===== src/rtl/idec_pipe_pkg.sv =====
// Shared definitions for the instruction decode pipe.
// pkg_en: data width; pkg_bram_if: opcode enum, field positions, ID width.

package pkg_en;

   localparam int WIDTH_DATA = 32;

endpackage

package pkg_bram_if;

   localparam int WIDTH_AID  = 8;
   localparam int WIDTH_OP   = 4;
   localparam int WIDTH_FUNC = 4;

   localparam int POS_OPCODE = 0;
   localparam int POS_FUNC   = 4;
   localparam int POS_ADSTID = 8;
   localparam int POS_ASRCID = 16;

   typedef enum logic [WIDTH_OP-1:0] {
      OP_NOP  = 4'h0,
      OP_CTRL = 4'h1,
      OP_MOVE = 4'h3
   } opcode_e;

endpackage


===== src/rtl/idec_fifo.sv =====
// Instruction FIFO: DEPTH x WIDTH, registered occupancy, full/empty flags.
// Ports: clk, rst (sync, active high), wrEn/wrData, rdEn, rdData (head), full, empty.

module idec_fifo #(
   parameter int DEPTH = 4,
   parameter int WIDTH = 32
) (
   input  logic             clk,
   input  logic             rst,
   input  logic             wrEn,
   input  logic [WIDTH-1:0] wrData,
   input  logic             rdEn,
   output logic [WIDTH-1:0] rdData,
   output logic             full,
   output logic             empty
);

   localparam int AW = (DEPTH > 1) ? $clog2(DEPTH) : 1;
   localparam int CW = $clog2(DEPTH + 1);

   logic [WIDTH-1:0] mem [DEPTH];
   logic [AW-1:0]    wrPtr;
   logic [AW-1:0]    rdPtr;
   logic [CW-1:0]    cnt;
   logic             doWr;
   logic             doRd;

   // A full FIFO refuses writes even when a read frees a slot this cycle.
   assign full  = (cnt == CW'(DEPTH));
   assign empty = (cnt == '0);
   assign doWr  = wrEn & ~full;
   assign doRd  = rdEn & ~empty;

   assign rdData = mem[rdPtr];

   always_ff @(posedge clk) begin
      if (rst) begin
         wrPtr <= '0;
         rdPtr <= '0;
         cnt   <= '0;
      end else begin
         if (doWr) wrPtr <= wrPtr + 1'b1;
         if (doRd) rdPtr <= rdPtr + 1'b1;
         cnt <= cnt + CW'(doWr) - CW'(doRd);
      end
   end

   always_ff @(posedge clk) begin
      if (doWr) mem[wrPtr] <= wrData;
   end

endmodule


===== src/rtl/idec_pipe.sv =====
// Instruction decode pipe: FIFO -> decode -> issue register, with a move
// pending table that stalls moves when full or on a WAR ID hazard.
// Ports: I_CLK, I_RST (sync, high); I_Instr_Valid/I_Instr/O_Instr_Ready in;
// O_Issue_Valid/I_Issue_Ready + decoded fields out; I_Move_Done retires the
// oldest move; O_Pend_Full; O_Err (sticky).
// Option: IDEC_WAR_CHECK_EN enables the ADstID vs pending ASrcID check.

module idec_pipe
   import pkg_en::*;
   import pkg_bram_if::*;
#(
   parameter int DEPTH_FIFO = 4,
   parameter int NUM_PEND   = 4
) (
   input  logic                  I_CLK,
   input  logic                  I_RST,
   input  logic                  I_Instr_Valid,
   input  logic [WIDTH_DATA-1:0] I_Instr,
   output logic                  O_Instr_Ready,
   output logic                  O_Issue_Valid,
   input  logic                  I_Issue_Ready,
   output logic                  O_OpCode_Move,
   output logic                  O_OpCode_Ctrl,
   output logic [WIDTH_FUNC-1:0] O_Func,
   output logic                  O_WAR_NEn,
   output logic [WIDTH_AID-1:0]  O_ADstID,
   output logic [WIDTH_AID-1:0]  O_ASrcID,
   input  logic                  I_Move_Done,
   output logic                  O_Pend_Full,
   output logic                  O_Err
);

   localparam int PCW = $clog2(NUM_PEND + 1);

   logic [WIDTH_DATA-1:0] head;
   logic                  fifoFull;
   logic                  fifoEmpty;

   logic [WIDTH_OP-1:0]   headOp;
   logic [WIDTH_FUNC-1:0] headFunc;
   logic [WIDTH_AID-1:0]  headAdst;
   logic [WIDTH_AID-1:0]  headAsrc;
   logic                  headWar;

   logic isNop;
   logic isCtrl;
   logic isMove;
   logic isRsvd;

   logic stall;
   logic warStall;
   logic load;
   logic drop;
   logic pop;
   logic alloc;
   logic retire;
   logic strayDone;

   logic [PCW-1:0] pendCnt;
   logic [PCW-1:0] pendCntNxt;

   logic unusedHeadBits;

   idec_fifo #(
      .DEPTH (DEPTH_FIFO),
      .WIDTH (WIDTH_DATA)
   ) uFifo (
      .clk    (I_CLK),
      .rst    (I_RST),
      .wrEn   (I_Instr_Valid),
      .wrData (I_Instr),
      .rdEn   (pop),
      .rdData (head),
      .full   (fifoFull),
      .empty  (fifoEmpty)
   );

   assign O_Instr_Ready = ~fifoFull;

   assign headOp   = head[POS_OPCODE +: WIDTH_OP];
   assign headFunc = head[POS_FUNC +: WIDTH_FUNC];
   assign headAdst = head[POS_ADSTID +: WIDTH_AID];
   assign headAsrc = head[POS_ASRCID +: WIDTH_AID];
   assign headWar  = head[WIDTH_DATA-1];

   assign unusedHeadBits =
      ^head[WIDTH_DATA-2:POS_ASRCID+WIDTH_AID];

   always_comb begin
      isNop  = 1'b0;
      isCtrl = 1'b0;
      isMove = 1'b0;
      isRsvd = 1'b0;
      unique case (1'b1)
         (headOp == OP_NOP):  isNop  = 1'b1;
         (headOp == OP_CTRL): isCtrl = 1'b1;
         (headOp == OP_MOVE): isMove = 1'b1;
         default:             isRsvd = 1'b1;
      endcase
   end

   assign retire    = I_Move_Done & (pendCnt != '0);
   assign strayDone = I_Move_Done & (pendCnt == '0);

`ifdef IDEC_WAR_CHECK_EN
   localparam int PAW = (NUM_PEND > 1) ? $clog2(NUM_PEND) : 1;

   logic [WIDTH_AID-1:0] pendSrc [NUM_PEND];
   logic [NUM_PEND-1:0]  pendVld;
   logic [PAW-1:0]       pendWp;
   logic [PAW-1:0]       pendRp;
   logic                 warHit;

   function automatic logic [PAW-1:0] nextPtr(
      input logic [PAW-1:0] p
   );
      return (p == PAW'(NUM_PEND - 1)) ? '0 : p + 1'b1;
   endfunction

   // Only registered entries count; an entry retiring this
   // cycle still blocks, so the move issues the cycle after.
   always_comb begin
      warHit = 1'b0;
      for (int i = 0; i < NUM_PEND; i++) begin
         if (pendVld[i] && (pendSrc[i] == headAdst))
            warHit = 1'b1;
      end
   end

   assign warStall = ~headWar & warHit;

   // Alloc is written after retire so that a full table
   // reusing the retiring slot keeps the new entry valid.
   always_ff @(posedge I_CLK) begin
      if (I_RST) begin
         pendVld <= '0;
         pendWp  <= '0;
         pendRp  <= '0;
      end else begin
         if (retire) begin
            pendVld[pendRp] <= 1'b0;
            pendRp          <= nextPtr(pendRp);
         end
         if (alloc) begin
            pendVld[pendWp] <= 1'b1;
            pendSrc[pendWp] <= headAsrc;
            pendWp          <= nextPtr(pendWp);
         end
      end
   end
`else
   assign warStall = 1'b0;
`endif

   // A full table with a same-cycle retire still has room.
   assign stall = isMove &
      ((O_Pend_Full & ~I_Move_Done) | warStall);

   assign load = ~fifoEmpty & (isCtrl | isMove) &
      (~O_Issue_Valid | I_Issue_Ready) & ~stall;
   assign drop  = ~fifoEmpty & (isNop | isRsvd);
   assign pop   = load | drop;
   assign alloc = load & isMove;

   assign pendCntNxt = pendCnt + PCW'(alloc) - PCW'(retire);

   always_ff @(posedge I_CLK) begin
      if (I_RST) begin
         pendCnt     <= '0;
         O_Pend_Full <= 1'b0;
      end else begin
         pendCnt     <= pendCntNxt;
         O_Pend_Full <= (pendCntNxt == PCW'(NUM_PEND));
      end
   end

   always_ff @(posedge I_CLK) begin
      if (I_RST) begin
         O_Issue_Valid <= 1'b0;
         O_OpCode_Move <= 1'b0;
         O_OpCode_Ctrl <= 1'b0;
         O_Func        <= '0;
         O_WAR_NEn     <= 1'b0;
         O_ADstID      <= '0;
         O_ASrcID      <= '0;
      end else if (load) begin
         O_Issue_Valid <= 1'b1;
         O_OpCode_Move <= isMove;
         O_OpCode_Ctrl <= isCtrl;
         O_Func        <= headFunc;
         O_WAR_NEn     <= headWar;
         O_ADstID      <= headAdst;
         O_ASrcID      <= headAsrc;
      end else if (I_Issue_Ready) begin
         O_Issue_Valid <= 1'b0;
      end
   end

   always_ff @(posedge I_CLK) begin
      if (I_RST)
         O_Err <= 1'b0;
      else if ((drop & isRsvd) | strayDone)
         O_Err <= 1'b1;
   end

endmodule


===== config.mk =====
export PLATFORM = ihp-sg13g2
export DESIGN_NAME = idec_pipe
export DESIGN_NICKNAME = d
export VERILOG_FILES = /design/src/rtl/idec_pipe_pkg.sv /design/src/rtl/idec_fifo.sv /design/src/rtl/idec_pipe.sv
export SDC_FILE = /design/constraint.sdc
export NUM_CORES = 1
export LEC_CHECK = 0
export BUFFER_PORTS_ARGS = -buffer_cell sg13g2_buf_2
export CAP_MARGIN = 20
export CELL_PAD_IN_SITES_DETAIL_PLACEMENT = 1
export CELL_PAD_IN_SITES_GLOBAL_PLACEMENT = 2
export CORE_ASPECT_RATIO = 1.25
export CORE_MARGIN = 35
export CORE_UTILIZATION = 39
export DETAILED_ROUTE_END_ITERATION = 10
export GPL_TIMING_DRIVEN = 0
export PLACE_DENSITY_LB_ADDON = 0.12
export SYNTH_ARGS = -nofsm -noshare
export SYNTH_HDL_FRONTEND = slang
export SYNTH_SLANG_ARGS = --single-unit
export TNS_END_PERCENT = 100

===== constraint.sdc =====
create_clock -name I_CLK -period 1.2 [get_ports I_CLK]
set_input_delay 0.12 -clock I_CLK [delete_from_list [all_inputs] [get_ports I_CLK]]
set_output_delay 0.12 -clock I_CLK [all_outputs]
set_load 0.02 [all_outputs]

[After elaboration in Yosys (flattened, before gate mapping)]
Memory sizes are Yosys's and may differ from the RTL's. A register that Yosys moved wholly into a read port is not among the register bits.
Cells that the tools add are included.
Word-level totals
  bits of input ports: 37
  memories kept: 1
  RAM bits: 128
  flip-flop bits (word level): 36
  output and inout bits: 27
  logic and storage cells: 62
Operators by class
  equal/unequal tests: 4
  reduce and logical (&&, ||, !) cells: 6
  bitwise operators: 22
  add/subtract/negate cells: 6
  muxes and demuxes: 10
Memories
  uFifo.mem: depth 4, width 32, rd ports 1, clocked after memory_dff 1, write ports 1, line idec_fifo.sv:21  | logic [WIDTH-1:0] mem [DEPTH];
Operator list (number)
  $and A1 B1 Y1: 12
  $mux W1: 8
  $add A3 B1 Y3: 2
  $eq A3 B3 Y1 const B: 2
  $logic_not A3 Y1: 2
  $sub A3 B1 Y3: 2
  $not A1 Y1: 5
  $or A1 B1 Y1: 5
  $add A2 B1 Y2 const B: 2
  $eq A4 B1 Y1 const B: 1
  $eq A4 B2 Y1 const B: 1
  $logic_not A4 Y1: 1
  $mux W2: 2
  $reduce_bool A3 Y1: 1
  $reduce_or A3 Y1: 1
  $reduce_bool A2 Y1: 1

[Depth between registers and ports, before layout]
Gate-level depths: netlist (run 1).
  depth in word-level cells: 10
  mapped depth: 9
  mapped depth without buffers: 7

[Modules after synthesis]
A second synthesis (run 1) with hierarchy kept.
Second synthesis, totals
  cells, all modules: 520
  area total of the unflattened synthesis: 13725.9 um^2
Modules (own cells, without submodules)
  idec_fifo: times used 1, cells an instance 371, area each 11173.1 um^2, seq. area each 6711.5 um^2
  idec_pipe: times used 1, cells an instance 149, area each 2552.9 um^2, seq. area each 1420.7 um^2

[Least setup slack after synthesis (run 1)]
Ideal clock, no wire load.
  kind: register -> register
  start: reg uFifo.cnt[1]
  end: mem uFifo.mem[1][13]
  setup time: 0.122 ns
  clock period less this slack: 1.304 ns
  path buffers: 3
  data required time: 1.078 ns
  slack: -0.104 ns
  arrival: 1.182 ns
  cell stages (with the launch flop): 10
  cells stage by stage: dfrbpq_1 nor2_1 nand2_1 and2_1 buf_2 nand2_1 or2_1 buf_2 buf_2 mux2_1
On the way
  longest elaborated chain between the ends: 5
RTL lines
  start, declared: line idec_fifo.sv:24  | logic [CW-1:0] cnt;
  start signal, assigned: line idec_fifo.sv:44  | cnt <= cnt + CW'(doWr) - CW'(doRd);
  $eq A3 B3 Y1: line idec_fifo.sv:29  | assign full = (cnt == CW'(DEPTH));
  $not A1 Y1
  net O_Instr_Ready: line idec_pipe.sv:19  | output logic O_Instr_Ready,
  $and A1 B1 Y1: line idec_fifo.sv:31  | assign doWr = wrEn & ~full;
  $mux W1: line idec_fifo.sv:49  | if (doWr) mem[wrPtr] <= wrData;
  $mux W1 (implied by the code): line idec_fifo.sv:49
  end, declared: line idec_fifo.sv:21
The timed path passes the listed nets, and every way through them passes these cells.

==> tab_implementation.tex, run 1 <==
\begin{tabular}{lr}
\hline
Metric & Value \\
\hline
\multicolumn{2}{l}{\textbf{Yosys}} \\
\quad Post-synthesis cell count & 447 \\
\quad Average cell area after synthesis & between 20 and 30 sq um \\
\quad Synth unique cells & 34 \\
\quad Total of flip-flops plus latches after synthesis & approximately 140 \\
\quad Biggest area contributors in the synthesized netlist & sg13g2\_dfrbpq\_1, sg13g2\_mux2\_1, sg13g2\_mux4\_1 \\
\quad Biggest area consumer among synthesized cells & sg13g2\_dfrbpq\_1 \\
\quad Count of warnings emitted by yosys & 1 \\
\quad Area of the mapped netlist & 11200 sq um \\
\quad Top-area cell type share of the netlist area & 0.603 \\
\quad Post-synthesis sequential area ratio & 0.603 \\
\multicolumn{2}{l}{\textbf{Worst setup path}} \\
\quad Cell with the biggest individual delay on the critical path & sg13g2\_dfrbpq\_2 \\
\quad Count of buffer and inverter cells on the critical path & 4 \\
\quad Worst-path fanout max & 6 \\
\quad Cell chain of the critical path & mux2\_1 -> nand3\_1 -> nand4\_1 -> buf\_4 -> nor3\_2 -> buf\_8 -> buf\_2 -> buf\_8 -> xnor2\_1 -> nor2\_1 \\
\quad Startpoint type of the worst setup path & flop \\
\quad Endpoint arrival time on the critical path & about 1.6 ns \\
\quad Worst-case register-to-register setup slack & -0.16 ns \\
\quad Required time of the critical path & approximately 1.4 ns \\
\quad Most frequent cell on the critical path & sg13g2\_buf\_8 \\
\quad Largest stage delay on the critical path & roughly 0.21 ns \\
\quad Critical path capture point type & flop \\
\quad Critical path start-end classification & flop to flop \\
\quad Cell type group with the largest total delay on the critical path & buffers and inverters \\
\multicolumn{2}{l}{\textbf{Outcome}} \\
\quad Failing checks & fanout limit, setup timing \\
\quad Status & complete, but fails checks \\
\multicolumn{2}{l}{\textbf{Flow run}} \\
\quad Number of violations of the max-capacitance limit & 0 \\
\multicolumn{2}{l}{\textbf{Global routing}} \\
\quad Overall Global Routing Usage & 0.0554 \\
\quad GRT overflow & 0 \\
\quad Metal3 track demand over resource in global routing & 0.0803 \\
\quad Most used routing layer & Metal2 \\
\quad Metal2 Resource Use GR & 0.148 \\
\quad Number of antenna violations at the first check in global routing & 0 \\
\quad Vias in the first global route & 4666 \\
\quad Maximum number of pins on one net before global-route repair & 17 \\
\quad Metal4 capacity usage during global routing & 0 \\
\quad Global-route wire length before repair & around 35 mm \\
\multicolumn{2}{l}{\textbf{Place}} \\
\quad Final weighted congestion of routability-driven global placement & slightly below 0.5 \\
\quad Placed cell count & between 600 and 700 \\
\quad Input/output buffers & 54 \\
\quad Detailed placer's ending HPWL & between 15 and 20 mm \\
\multicolumn{2}{l}{\textbf{Pwr}} \\
\quad Static Leakage & approximately 820 nW \\
\quad Max rail drop VDD & 0.00935 V \\
\quad Sum of internal, switching and leakage power & between 0.015 and 0.02 W \\
\quad Pwr dens & about 1100 nW/um\^{}2 \\
\multicolumn{2}{l}{\textbf{STA}} \\
\quad Fin crit period & between 1 and 1.5 ns \\
\quad Measured slew at the worst slew-check pin & just over 0.4 ns \\
\quad Final Hold Vio Count & 0 \\
\quad Setup slack after layout & -0.157 ns \\
\quad Number of max-fanout violations in the final report & 1 \\
\quad Total Neg Setup Slack & -3.54 ns \\
\quad Normalized max-slew margin & 0.836 \\
\quad Clock skew after layout & roughly 0.015 ns \\
\quad Hold slack final & 0.0632 ns \\
\quad Setup Viol. Count Final & 35 \\
\quad Number of max-slew violations in the final report & 0 \\
\quad Max Fclk & roughly 0.74 GHz \\
\quad Final period util & 1.13 \\
\quad Unrepaired setup endpoints after global routing & yes \\
\multicolumn{2}{l}{\textbf{Layout}} \\
\quad Ratio of cells with drive above 1 in the final layout & 0.294 \\
\quad Fin nets & roughly 810 \\
\quad Signed area change from the synthesized netlist to the final layout & 43.6\% \\
\quad Share of the core filled with cells & 0.575 \\
\quad Diode count & 0 \\
\quad Non-filler instance count after layout & about 780 \\
\quad Commonest non-fill, non-tap cells in the layout & sg13g2\_tiehi, sg13g2\_dfrbpq\_1, sg13g2\_mux2\_1 \\
\quad Most common cell after layout, fill and taps aside & sg13g2\_tiehi \\
\multicolumn{2}{l}{\textbf{Die}} \\
\quad Number of core rows & a little under 50 \\
\quad Full die area & around 58000 sq um \\
\quad Height of the die & 260 um \\
\quad Tap cells & 0 \\
\quad IO Pins & 64 \\
\quad Placeable Area & approximately 28000 sq um \\
\quad DIE WIDTH & 222 um \\
\quad Starting utilization of the core area & 0.400 \\
\multicolumn{2}{l}{\textbf{Clock network}} \\
\quad Worst skew pair latency & approximately 0.38 ns \\
\quad Clock tree from TritonCTS & built \\
\quad Root buffer selected by CTS & sg13g2\_buf\_8 \\
\quad Worst-path clk slew & about 0.03 ns \\
\quad Buffer depth of the longest clock path & 3 \\
\quad Sinks on the clock net & about 140 \\
\quad CTS Buf Count & 49 \\
\quad Level count of the clock H-tree & 5 \\
\multicolumn{2}{l}{\textbf{Detailed routing}} \\
\quad DRC violation count after routing & 0 \\
\quad Remaining number of nets flagged by the antenna check after routing & 0 \\
\quad Violation count after the first detailed-routing iteration & 130 \\
\quad WL/cell & between 30 and 40 um \\
\quad Post-detailed-routing wire length & approximately 24 mm \\
\quad Length of the first detailed-routing pass in iterations & 4 \\
\quad Routed via count & $\sim$4.2k \\
\quad Average via count per standard cell & $\sim$5.3 \\
\multicolumn{2}{l}{\textbf{Hold path}} \\
\quad Classification of the worst-slack hold path & primary input to flop \\
\hline
\end{tabular}
[registers in the layout (all words and copies together), names as in the netlist, named ones only]
signal,flops
O_ASrcID,8
uFifo.mem,100
uFifo.cnt,3
O_WAR_NEn,1
O_Func,4
O_Issue_Valid,1
uFifo.wrPtr,2
O_ADstID,8
O_OpCode_Move,1
uFifo.rdPtr,2
O_Pend_Full,1
O_Err,1
pendCnt,3
O_OpCode_Ctrl,1
[Yosys cell counts (all sizes together)]
cell,n
nand2,48
and4,1
dfrbpq,138
a21oi,30
tiehi,1
nand3b,1
or4,1
nor3,6
nand4,3
xor2,1
and2,2
inv,6
a221oi,1
nor4,3
nor2,17
and3,1
or2,3
nand2b,4
nand3,6
o21ai,5
xnor2,5
mux2,104
mux4,23
nor2b,6
buf,31
[what timing repair did]
item	CTS	global route
cloned	0	0
hold buffers	27	0
setup buffers	22	22
endpoints found under the hold margin	102	0
setup endpoints to repair	121	100
gates resized for setup	125	32
pin swaps	34	23
[worst min-delay path: cells and delay by family]
| kind | cells | cell delay (ns) |
|---|---|---|
| and+or+nand+nor | 1 | 0.04 |
| buffers and inverters | 1 | 0.09 |
| AOI/OAI and AO/OA | 1 | 0.05 |
| xor gates and xnor gates | 1 | 0.08 |
[through the flow]
| stage | worst slack, ns | area, sq um |
|---|---|---|
| final | -0.157 | 16100 |
| after global routing | -0.270 | 16100 |
| after CTS | -0.173 | 15700 |
| after detailed placement | -0.503 | 12900 |
| after global placement | -0.299 | 12700 |
| after floorplan | -0.0391 | 12200 |
[final cells by class]
cell class / instances / area [sq um]
clock buffers: 49 / 1500
plain buffers: 27 / 484
repair buffers: 144 / 1930
inverters: 6 / 34.5
multi-input cells: 271 / 4330
flip-flops and latches: 138 / 6770
clock inverters: 10 / 54.4
tie cells: 138 / 1000
fillers: 1602 / 11900
[where the power goes]
part	switching, W	internal, W
sequential	0.000455	0.00800
combinational	0.00141	0.00218
clock	0.00169	0.00397
[logic make-up after synthesis]
| family | synth area share |
|---|---|
| compound gates | 0.0306 |
| xor+xnor | 0.00777 |
| other cells | 0.000647 |
| flops | 0.603 |
| buf+inv | 0.0340 |
| simple gates | 0.0777 |
| mux | 0.246 |
[routing by layer]
metal / vias to the layer above / wire length, um
Metal1: 2254 / -
Metal2: 1881 / 14200
Metal3: 21 / 9460
Metal4: 0 / 162
Metal5: - / 0
[path summary, 6_finish.rpt]
path | cells past startpoint | startpoint | endpoint
worst max-delay path | 10 | flop | pendCnt[0]
worst min-delay path | 4 | I_Move_Done | O_Pend_Full
worst max register to register | 10 | flop | pendCnt[0]
worst min register to register | 2 | O_ASrcID[0] | O_ASrcID[0]
Power figures use the tool's default switching activity.
==> inputs of run 2 (changes only) <==
--- a/config.mk
+++ b/config.mk
@@ -5,13 +5,14 @@
 export SDC_FILE = /design/constraint.sdc
 export NUM_CORES = 1
 export LEC_CHECK = 0
+export ABC_AREA = 1
 export BUFFER_PORTS_ARGS = -buffer_cell sg13g2_buf_2
 export CAP_MARGIN = 20
 export CELL_PAD_IN_SITES_DETAIL_PLACEMENT = 1
 export CELL_PAD_IN_SITES_GLOBAL_PLACEMENT = 2
 export CORE_ASPECT_RATIO = 1.25
 export CORE_MARGIN = 35
-export CORE_UTILIZATION = 39
+export CORE_UTILIZATION = 36
 export DETAILED_ROUTE_END_ITERATION = 10
 export GPL_TIMING_DRIVEN = 0
 export PLACE_DENSITY_LB_ADDON = 0.12
==> tab_implementation.tex, run 2 <==
\begin{tabular}{lr}
\hline
Metric & Value \\
\hline
\multicolumn{2}{l}{\textbf{Layout}} \\
\quad Most common cell after layout, fill and taps aside & sg13g2\_o21ai\_1 \\
\quad Max FFs per register & 100 (unchanged) \\
\quad Fin nets & 1060 (+31\%) \\
\quad Commonest non-fill, non-tap cells in the layout & sg13g2\_o21ai\_1, sg13g2\_tiehi, sg13g2\_dfrbpq\_1 \\
\quad Largest regs & uFifo.mem (100), O\_ADstID (8), O\_ASrcID (8) \\
\quad Diode count & 0 (unchanged) \\
\quad Largest reg by FF count & uFifo.mem \\
\quad Total of fill cells in the finished design & 2020 (+26\%) \\
\quad Ratio of cells with drive above 1 in the final layout & 0.216 (-0.0774) \\
\quad Signed area change from the synthesized netlist to the final layout & 44.0\% \\
\multicolumn{2}{l}{\textbf{STA}} \\
\quad Final Hold Vio Count & 0 (unchanged) \\
\quad Setup Viol. Count Final & 36 (+2.9\%) \\
\quad Number of max-fanout violations in the final report & 1 (unchanged) \\
\quad Fin crit period & 1.48 ns (+0.123 ns) \\
\quad Clock skew after layout & 0.00449 ns (-0.0105 ns) \\
\quad Setup slack after layout & -0.280 ns (-0.123 ns) \\
\quad Measured slew at the worst slew-check pin & 0.374 ns (-0.0357 ns) \\
\quad Hold slack final & 0.0150 ns (-0.0483 ns) \\
\quad Total Neg Setup Slack & -4.84 ns (-1.30 ns) \\
\quad Max Fclk & 0.675 GHz (-8.3\%) \\
\quad Final period util & 1.23 (+0.103) \\
\quad Number of max-slew violations in the final report & 0 (unchanged) \\
\quad Unrepaired setup endpoints after global routing & yes \\
\quad Normalized max-slew margin & 0.851 (+0.0142) \\
\multicolumn{2}{l}{\textbf{Yosys}} \\
\quad Top-area cell type share of the netlist area & 0.593 (-0.00979) \\
\quad Dominant register cell in the synthesized netlist & sg13g2\_dfrbpq\_1 \\
\quad Area of the mapped netlist & 11400 sq um (+1.7\%) \\
\quad Post-synthesis cell count & 671 (+50\%) \\
\quad Most common cell in the netlist & sg13g2\_o21ai\_1 \\
\quad Biggest area consumer among synthesized cells & sg13g2\_dfrbpq\_1 \\
\quad Biggest area contributors in the synthesized netlist & sg13g2\_dfrbpq\_1, sg13g2\_o21ai\_1, sg13g2\_nand2\_1 \\
\quad Synth unique cells & 27 (-21\%) \\
\quad Average cell area after synthesis & 17.0 sq um (-32\%) \\
\quad Total of flip-flops plus latches after synthesis & 138 (unchanged) \\
\quad Count of warnings emitted by yosys & 1 (unchanged) \\
\quad Synth cell count leaders & sg13g2\_o21ai\_1, sg13g2\_dfrbpq\_1, sg13g2\_nand2\_1, sg13g2\_a21oi\_1, sg13g2\_inv\_1 \\
\quad Post-synthesis sequential area ratio & 0.593 (-0.00979) \\
\multicolumn{2}{l}{\textbf{Worst setup path}} \\
\quad Cell with the biggest individual delay on the critical path & sg13g2\_dfrbpq\_2 \\
\quad Largest stage delay on the critical path & 0.18 ns (-0.03 ns) \\
\quad Most frequent cell on the critical path & sg13g2\_buf\_8 \\
\quad Startpoint type of the worst setup path & flop \\
\quad Endpoint arrival time on the critical path & 1.73 ns (+0.14 ns) \\
\quad Worst-path fanout max & 5 (-1) \\
\quad Cell chain of the critical path & buf\_8 -> buf\_8 -> nand2\_2 -> nand3\_1 -> nand2\_1 -> nand3\_1 -> buf\_4 -> nor2\_2 -> buf\_8 -> nand2b\_2 -> buf\_2 -> buf\_8 -> xor2\_1 -> nand2b\_1 -> nor2\_2 \\
\quad Critical path capture point type & flop \\
\quad Required time of the critical path & 1.45 ns (+0.02 ns) \\
\quad Critical path start-end classification & flop to flop \\
\multicolumn{2}{l}{\textbf{Detailed routing}} \\
\quad Average via count per standard cell & 5.45 (+2.7\%) \\
\quad Post-detailed-routing wire length & 31.3 mm (+31\%) \\
\quad Routed via count & 5619 (+35\%) \\
\quad Remaining number of nets flagged by the antenna check after routing & 0 (unchanged) \\
\quad Violation count after the first detailed-routing iteration & 256 (+97\%) \\
\quad WL/cell & 30.3 um (-0.40\%) \\
\quad Length of the first detailed-routing pass in iterations & 4 (unchanged) \\
\quad DRC violation count after routing & 0 (unchanged) \\
\multicolumn{2}{l}{\textbf{Clock network}} \\
\quad Root buffer selected by CTS & sg13g2\_buf\_8 \\
\quad Sinks on the clock net & 138 (unchanged) \\
\quad CTS Buf Count & 49 (unchanged) \\
\quad Buffer depth of the longest clock path & 3 (unchanged) \\
\quad Clock tree from TritonCTS & built \\
\quad Worst-path clk slew & 0.02 ns (about the same) \\
\quad Worst skew pair latency & 0.37 ns (about the same) \\
\quad Level count of the clock H-tree & 5 (unchanged) \\
\multicolumn{2}{l}{\textbf{Die}} \\
\quad Number of core rows & 51 (+4.1\%) \\
\quad DIE WIDTH & 229 um (+3.4\%) \\
\quad Full die area & 61600 sq um (+7.1\%) \\
\quad Tap cells & 0 (unchanged) \\
\quad Height of the die & 269 um (+3.6\%) \\
\quad Starting utilization of the core area & 0.372 (-0.0283) \\
\quad IO Pins & 64 (unchanged) \\
\quad Placeable Area & 30600 sq um (+9.4\%) \\
\multicolumn{2}{l}{\textbf{Place}} \\
\quad Input/output buffers & 56 (+3.7\%) \\
\quad Final weighted congestion of routability-driven global placement & 0.490 (-0.77\%) \\
\quad Detailed placer's ending HPWL & 23.2 mm (+34\%) \\
\quad Pre-CTS setup slack & -0.875 ns (-0.372 ns) \\
\multicolumn{2}{l}{\textbf{Pwr}} \\
\quad Clock power frac & 0.268 (-0.052) \\
\quad Cell-internal power & 0.0157 W (+11\%) \\
\quad Sw power & 0.00557 W (+57\%) \\
\quad Pwr dens & 1290 nW/um\^{}2 (+18\%) \\
\quad Max rail drop VDD & 0.0311 V (+230\%) \\
\quad Static Leakage & 922 nW (+12\%) \\
\quad Switching fraction of total power & 0.262 (+0.0614) \\
\quad Fraction of power consumed by sequential logic & 0.438 (-0.040) \\
\quad Combinational share of power & 0.294 (+0.091) \\
\multicolumn{2}{l}{\textbf{Global routing}} \\
\quad Vias in the first global route & 5979 (+28\%) \\
\quad Global-route wire length before repair & 45.7 mm (+29\%) \\
\quad Overall Global Routing Usage & 0.0671 (+0.0116) \\
\quad Maximum number of pins on one net before global-route repair & 17 (unchanged) \\
\quad GRT overflow & 0 (unchanged) \\
\quad Number of antenna violations at the first check in global routing & 0 (unchanged) \\
\multicolumn{2}{l}{\textbf{Flow run}} \\
\quad Number of violations of the max-capacitance limit & 0 (unchanged) \\
\multicolumn{2}{l}{\textbf{Outcome}} \\
\quad Failing checks & fanout limit, setup timing \\
\quad Status & complete, but fails checks \\
\multicolumn{2}{l}{\textbf{Hold path}} \\
\quad Classification of the worst-slack hold path & primary input to flop \\
\hline
\end{tabular}
[run 2: logic make-up after synthesis]
group | after synthesis | share of synthesized area
compound gates | 218 | 0.174
xor+xnor | 5 | 0.00637
buf+inv | 113 | 0.0692
flops | 138 | 0.593
mux | 21 | 0.0334
other cells | 1 | 0.000637
simple gates | 175 | 0.123
[run 2: what timing repair did]
item | 4_1_cts | 5_1_grt
setup buffers | 47 | 15
hold endpoints to repair | 70 | 0
hold buffers | 24 | 0
setup endpoints to repair | 133 | 133
resized for setup | 126 | 45
pin swaps | 19 | 22
[run 2: critical path: cells and delay by family, from the launching register on]
| family | cells | cell delay (ns) |
|---|---|---|
| XOR/XNOR | 1 | 0.10 |
| buffers and inverters | 6 | 0.53 |
| flip-flops | 1 | 0.18 |
| AND/OR/NAND/NOR | 8 | 0.53 |
[run 2: power by group through the flow]
stage | Sequential, W | Combinational [W] | Clock [W]
4_1_cts | 0.00930 | 0.00599 | 0.00572
6_report | 0.00931 | 0.00624 | 0.00568
2_1_floorplan | 0.00922 | 0.00286 | 0
5_1_grt | 0.00942 | 0.00681 | 0.00596
3_5_place_dp | 0.00929 | 0.00460 | 0
3_3_place_gp | 0.00923 | 0.00422 | 0
[run 2: metal layers]
metal / part of all wire / vias up / wire length (um) / track usage
Metal5: 0.00022 / - / 7 / 0
Metal4: 0.021 / 4 / 656 / 0.00311
Metal3: 0.38 / 84 / 11800 / 0.0930
Metal2: 0.60 / 2620 / 18800 / 0.181
Metal1: - / 2911 / - / -
[run 2: area by class of cell]
class / count / area, sq um / area share
Buffer: 40 / 584 / 0.0356
Clock buffer: 49 / 1500 / 0.0917
Clock inverter: 10 / 54.4 / 0.00332
Inverter: 68 / 401 / 0.0244
Multi-Input combinational cell: 419 / 3900 / 0.238
Sequential cell: 138 / 6770 / 0.412
Tie cell: 138 / 1000 / 0.0610
Timing Repair Buffer: 169 / 2190 / 0.134
[run 2: worst paths after layout]
path | from | to | slack [ns] | depth (start not counted)
max | flop | O_Pend_Full | -0.28 | 15
min | I_Instr[10] | uFifo.mem[0][10] | 0.01 | 3
max reg2reg | flop | O_Pend_Full | -0.28 | 15
min reg2reg | uFifo.mem[0][20] | uFifo.mem[0][20] | 0.29 | 2
[run 2: metrics by stage]
stage	util	power, W	cells	area (sq um)
2_1_floorplan	-	0.0121	808	12400
3_3_place_gp	0.421	0.0134	864	12900
3_5_place_dp	0.430	0.0139	903	13200
4_1_cts	0.525	0.0210	1022	16100
5_1_grt	0.536	0.0222	1031	16400
6_report	0.536	0.0212	1031	16400
==> inputs of run 3 (changes only) <==
--- a/config.mk
+++ b/config.mk
@@ -12,7 +12,7 @@
 export CELL_PAD_IN_SITES_GLOBAL_PLACEMENT = 2
 export CORE_ASPECT_RATIO = 1.25
 export CORE_MARGIN = 35
-export CORE_UTILIZATION = 36
+export CORE_UTILIZATION = 40
 export DETAILED_ROUTE_END_ITERATION = 10
 export GPL_TIMING_DRIVEN = 0
 export PLACE_DENSITY_LB_ADDON = 0.12
==> constraint.sdc (replaced) <==
create_clock -name I_CLK -period 1.65 [get_ports I_CLK]
set_input_delay 0.165 -clock I_CLK [delete_from_list [all_inputs] [get_ports I_CLK]]
set_output_delay 0.165 -clock I_CLK [all_outputs]
set_load 0.02 [all_outputs]
==> tab_implementation.tex, run 3 (synthesis results as in run 2) <==
\begin{tabular}{lr}
\hline
Metric & Value \\
\hline
\multicolumn{2}{l}{\textbf{Die}} \\
\quad Height of the die & 259 um (-3.8\%) \\
\quad IO Pins & 64 (unchanged) \\
\quad Number of core rows & 49 (-3.9\%) \\
\quad Tap cells & 0 (unchanged) \\
\quad Full die area & 57200 sq um (-7.2\%) \\
\quad Placeable Area & 27900 sq um (-8.9\%) \\
\quad DIE WIDTH & 221 um (-3.6\%) \\
\quad Starting utilization of the core area & 0.408 (+0.0362) \\
\multicolumn{2}{l}{\textbf{Worst setup path}} \\
\quad Depth of the most critical reg-to-reg path & 12 (-3) \\
\quad Count of buffer and inverter cells on the critical path & 4 (-2) \\
\quad Critical path start-end classification & flop to flop \\
\quad Worst-case register-to-register setup slack & 0.14 ns (+0.42 ns) \\
\quad Endpoint arrival time on the critical path & 1.76 ns (+0.03 ns) \\
\quad Critical register-to-register path endpoint & O\_Pend\_Full \\
\quad Cell with the biggest individual delay on the critical path & sg13g2\_dfrbpq\_1 \\
\quad Critical path capture point type & flop \\
\quad Startpoint type of the worst setup path & flop \\
\quad Required time of the critical path & 1.90 ns (+0.45 ns) \\
\quad Cell chain of the critical path & buf\_8 -> buf\_8 -> buf\_8 -> nand3\_1 -> nand3\_1 -> nor2\_2 -> buf\_8 -> nand2b\_2 -> nor2b\_2 -> xnor2\_1 -> nand2b\_1 -> nor2\_2 \\
\quad Largest stage delay on the critical path & 0.18 ns (about the same) \\
\quad Cell type group with the largest total delay on the critical path & simple AND/OR/NAND/NOR gates \\
\quad Worst-path fanout max & 8 (+3) \\
\quad Most frequent cell on the critical path & sg13g2\_buf\_8 \\
\multicolumn{2}{l}{\textbf{Hold path}} \\
\quad Launch instance of the worst min-delay path & I\_Instr[16] \\
\quad Classification of the worst-slack hold path & primary input to flop \\
\quad End point of the worst hold path & uFifo.mem[3][16] \\
\quad Number of cells on the worst hold path & 3 (unchanged) \\
\multicolumn{2}{l}{\textbf{Detailed routing}} \\
\quad DRC violation count after routing & 0 (unchanged) \\
\quad WL/cell & 29.9 um (-1.4\%) \\
\quad Violation count after the first detailed-routing iteration & 189 (-26\%) \\
\quad Length of the first detailed-routing pass in iterations & 4 (unchanged) \\
\quad Remaining number of nets flagged by the antenna check after routing & 0 (unchanged) \\
\quad Routed via count & 5322 (-5.3\%) \\
\quad Post-detailed-routing wire length & 28.9 mm (-7.6\%) \\
\quad Average via count per standard cell & 5.50 (+0.98\%) \\
\multicolumn{2}{l}{\textbf{Layout}} \\
\quad Max FFs per register & 100 (unchanged) \\
\quad Ratio of cells with drive above 1 in the final layout & 0.144 (-0.0726) \\
\quad Most common cell after layout, fill and taps aside & sg13g2\_o21ai\_1 \\
\quad Non-filler instance count after layout & 967 (-6.2\%) \\
\quad Largest regs & uFifo.mem (100), O\_ADstID (8), O\_ASrcID (8) \\
\quad Share of the core filled with cells & 0.532 (-0.00384) \\
\quad Largest reg by FF count & uFifo.mem \\
\quad Diode count & 0 (unchanged) \\
\quad Signed area change from the synthesized netlist to the final layout & 30.3\% \\
\quad Fin nets & 996 (-6.0\%) \\
\quad Commonest non-fill, non-tap cells in the layout & sg13g2\_o21ai\_1, sg13g2\_dfrbpq\_1, sg13g2\_tiehi \\
\quad Total of fill cells in the finished design & 1891 (-6.4\%) \\
\multicolumn{2}{l}{\textbf{STA}} \\
\quad Measured slew at the worst slew-check pin & 0.329 ns (-0.0453 ns) \\
\quad Clock skew after layout & 0.00529 ns (+0.000794 ns) \\
\quad Total Neg Setup Slack & 0 ns (+4.84 ns) \\
\quad Normalized max-slew margin & 0.869 (+0.0181) \\
\quad Setup Viol. Count Final & 0 (-100\%) \\
\quad Number of max-slew violations in the final report & 0 (unchanged) \\
\quad Final Hold Vio Count & 0 (unchanged) \\
\quad Fin crit period & 1.51 ns (+0.0258 ns) \\
\quad Final period util & 0.913 (-0.321) \\
\quad Max Fclk & 0.664 GHz (-1.7\%) \\
\quad Number of max-fanout violations in the final report & 1 (unchanged) \\
\multicolumn{2}{l}{\textbf{Global routing}} \\
\quad Number of antenna violations at the first check in global routing & 0 (unchanged) \\
\quad Maximum number of pins on one net before global-route repair & 17 (unchanged) \\
\quad Overall Global Routing Usage & 0.0694 (+0.00230) \\
\quad GRT overflow & 0 (unchanged) \\
\quad Vias in the first global route & 5662 (-5.3\%) \\
\quad Global-route wire length before repair & 43.2 mm (-5.3\%) \\
\multicolumn{2}{l}{\textbf{Place}} \\
\quad Placed cell count & 903 (unchanged) \\
\quad Detailed placer's ending HPWL & 22.6 mm (-2.6\%) \\
\quad Final weighted congestion of routability-driven global placement & 0.510 (+3.9\%) \\
\quad Input/output buffers & 56 (unchanged) \\
\multicolumn{2}{l}{\textbf{Outcome}} \\
\quad Status & complete, but fails checks \\
\quad Failing checks & fanout limit \\
\multicolumn{2}{l}{\textbf{Flow run}} \\
\quad Number of violations of the max-capacitance limit & 0 (unchanged) \\
\multicolumn{2}{l}{\textbf{Clock network}} \\
\quad Level count of the clock H-tree & 5 (unchanged) \\
\quad Worst-path clk slew & 0.02 ns (about the same) \\
\quad Worst skew pair latency & 0.37 ns (about the same) \\
\quad Clock tree from TritonCTS & built \\
\quad Sinks on the clock net & 138 (unchanged) \\
\quad Root buffer selected by CTS & sg13g2\_buf\_8 \\
\quad CTS Buf Count & 49 (unchanged) \\
\quad Buffer depth of the longest clock path & 3 (unchanged) \\
\multicolumn{2}{l}{\textbf{Pwr}} \\
\quad Static Leakage & 815 nW (-12\%) \\
\quad Pwr dens & 959 nW/um\^{}2 (-26\%) \\
\quad Max rail drop VDD & 0.0127 V (-59\%) \\
\hline
\end{tabular}
## run 3: changes by cell type in the layout (fill, tap and decap cells not counted), sizes merged
cell,previous run,this run
buf,234,193
dlygate4sd3,24,1
## run 3: worst register-to-register path, delay by kind of cell (launching register included)
kind / cells / stage delay, ns
and+or+nand+nor: 7 / 0.72
xor gates and xnor gates: 1 / 0.12
DFF: 1 / 0.18
buffers and inverters: 4 / 0.36
## run 3: final cells by class
| type | instances | area [sq um] | share of cell area |
|---|---|---|---|
| buffer | 44 | 379 | 0.0255 |
| sequential | 138 | 6760 | 0.455 |
| clock inverter | 10 | 54.4 | 0.00367 |
| tie | 138 | 1000 | 0.0674 |
| clock buffer | 49 | 1500 | 0.101 |
| multi-input combinational | 419 | 3840 | 0.259 |
| inverter | 68 | 396 | 0.0266 |
| timing repair buffer | 101 | 909 | 0.0612 |
## run 3: worst max-delay path by stage
stage,to,slack (ns),depth (start not counted)
2_1_floorplan,O_Pend_Full,0.44,15
3_3_place_gp,O_ASrcID[3],0.14,9
3_5_place_dp,O_ASrcID[2],-0.37,12
4_1_cts,O_Pend_Full,0.01,13
5_1_grt,uFifo.mem[1][0],-0.005,9
6_report,O_Pend_Full,0.14,12
## run 3: power breakdown
group	switching, W	internal (W)	total [W]
sequential	0.000426	0.00631	0.00674
clock	0.00123	0.00289	0.00412
combinational	0.00204	0.00135	0.00339
## run 3: layer usage
metal,track usage,wire length (um),vias up
Metal1,-,-,2783
Metal2,0.187,16400,2451
Metal5,0,0,-
Metal4,0,1090,0
Metal3,0.0995,11400,88
## run 3: repair_timing
action	4_1_cts	5_1_grt
hold buffers	1	0
endpoints found under the hold margin	2	0
endpoints found under the setup margin	24	26
gates cloned	0	0
pin swaps	3	6
gates resized for setup	14	6
setup buffers	3	2
## run 3: metrics by stage
step	hold WS, ns	setup slack (ns)	cell area, sq um	total power, W
after CTS	0.00605	0.0143	14800	0.0143
after global routing	0.00673	-0.00481	14800	0.0150
after global placement	0.270	0.138	12900	0.00970
final	0.0270	0.144	14800	0.0142
after floorplan	0.257	0.438	12400	0.00879
after detailed placement	0.281	-0.375	13200	0.0100
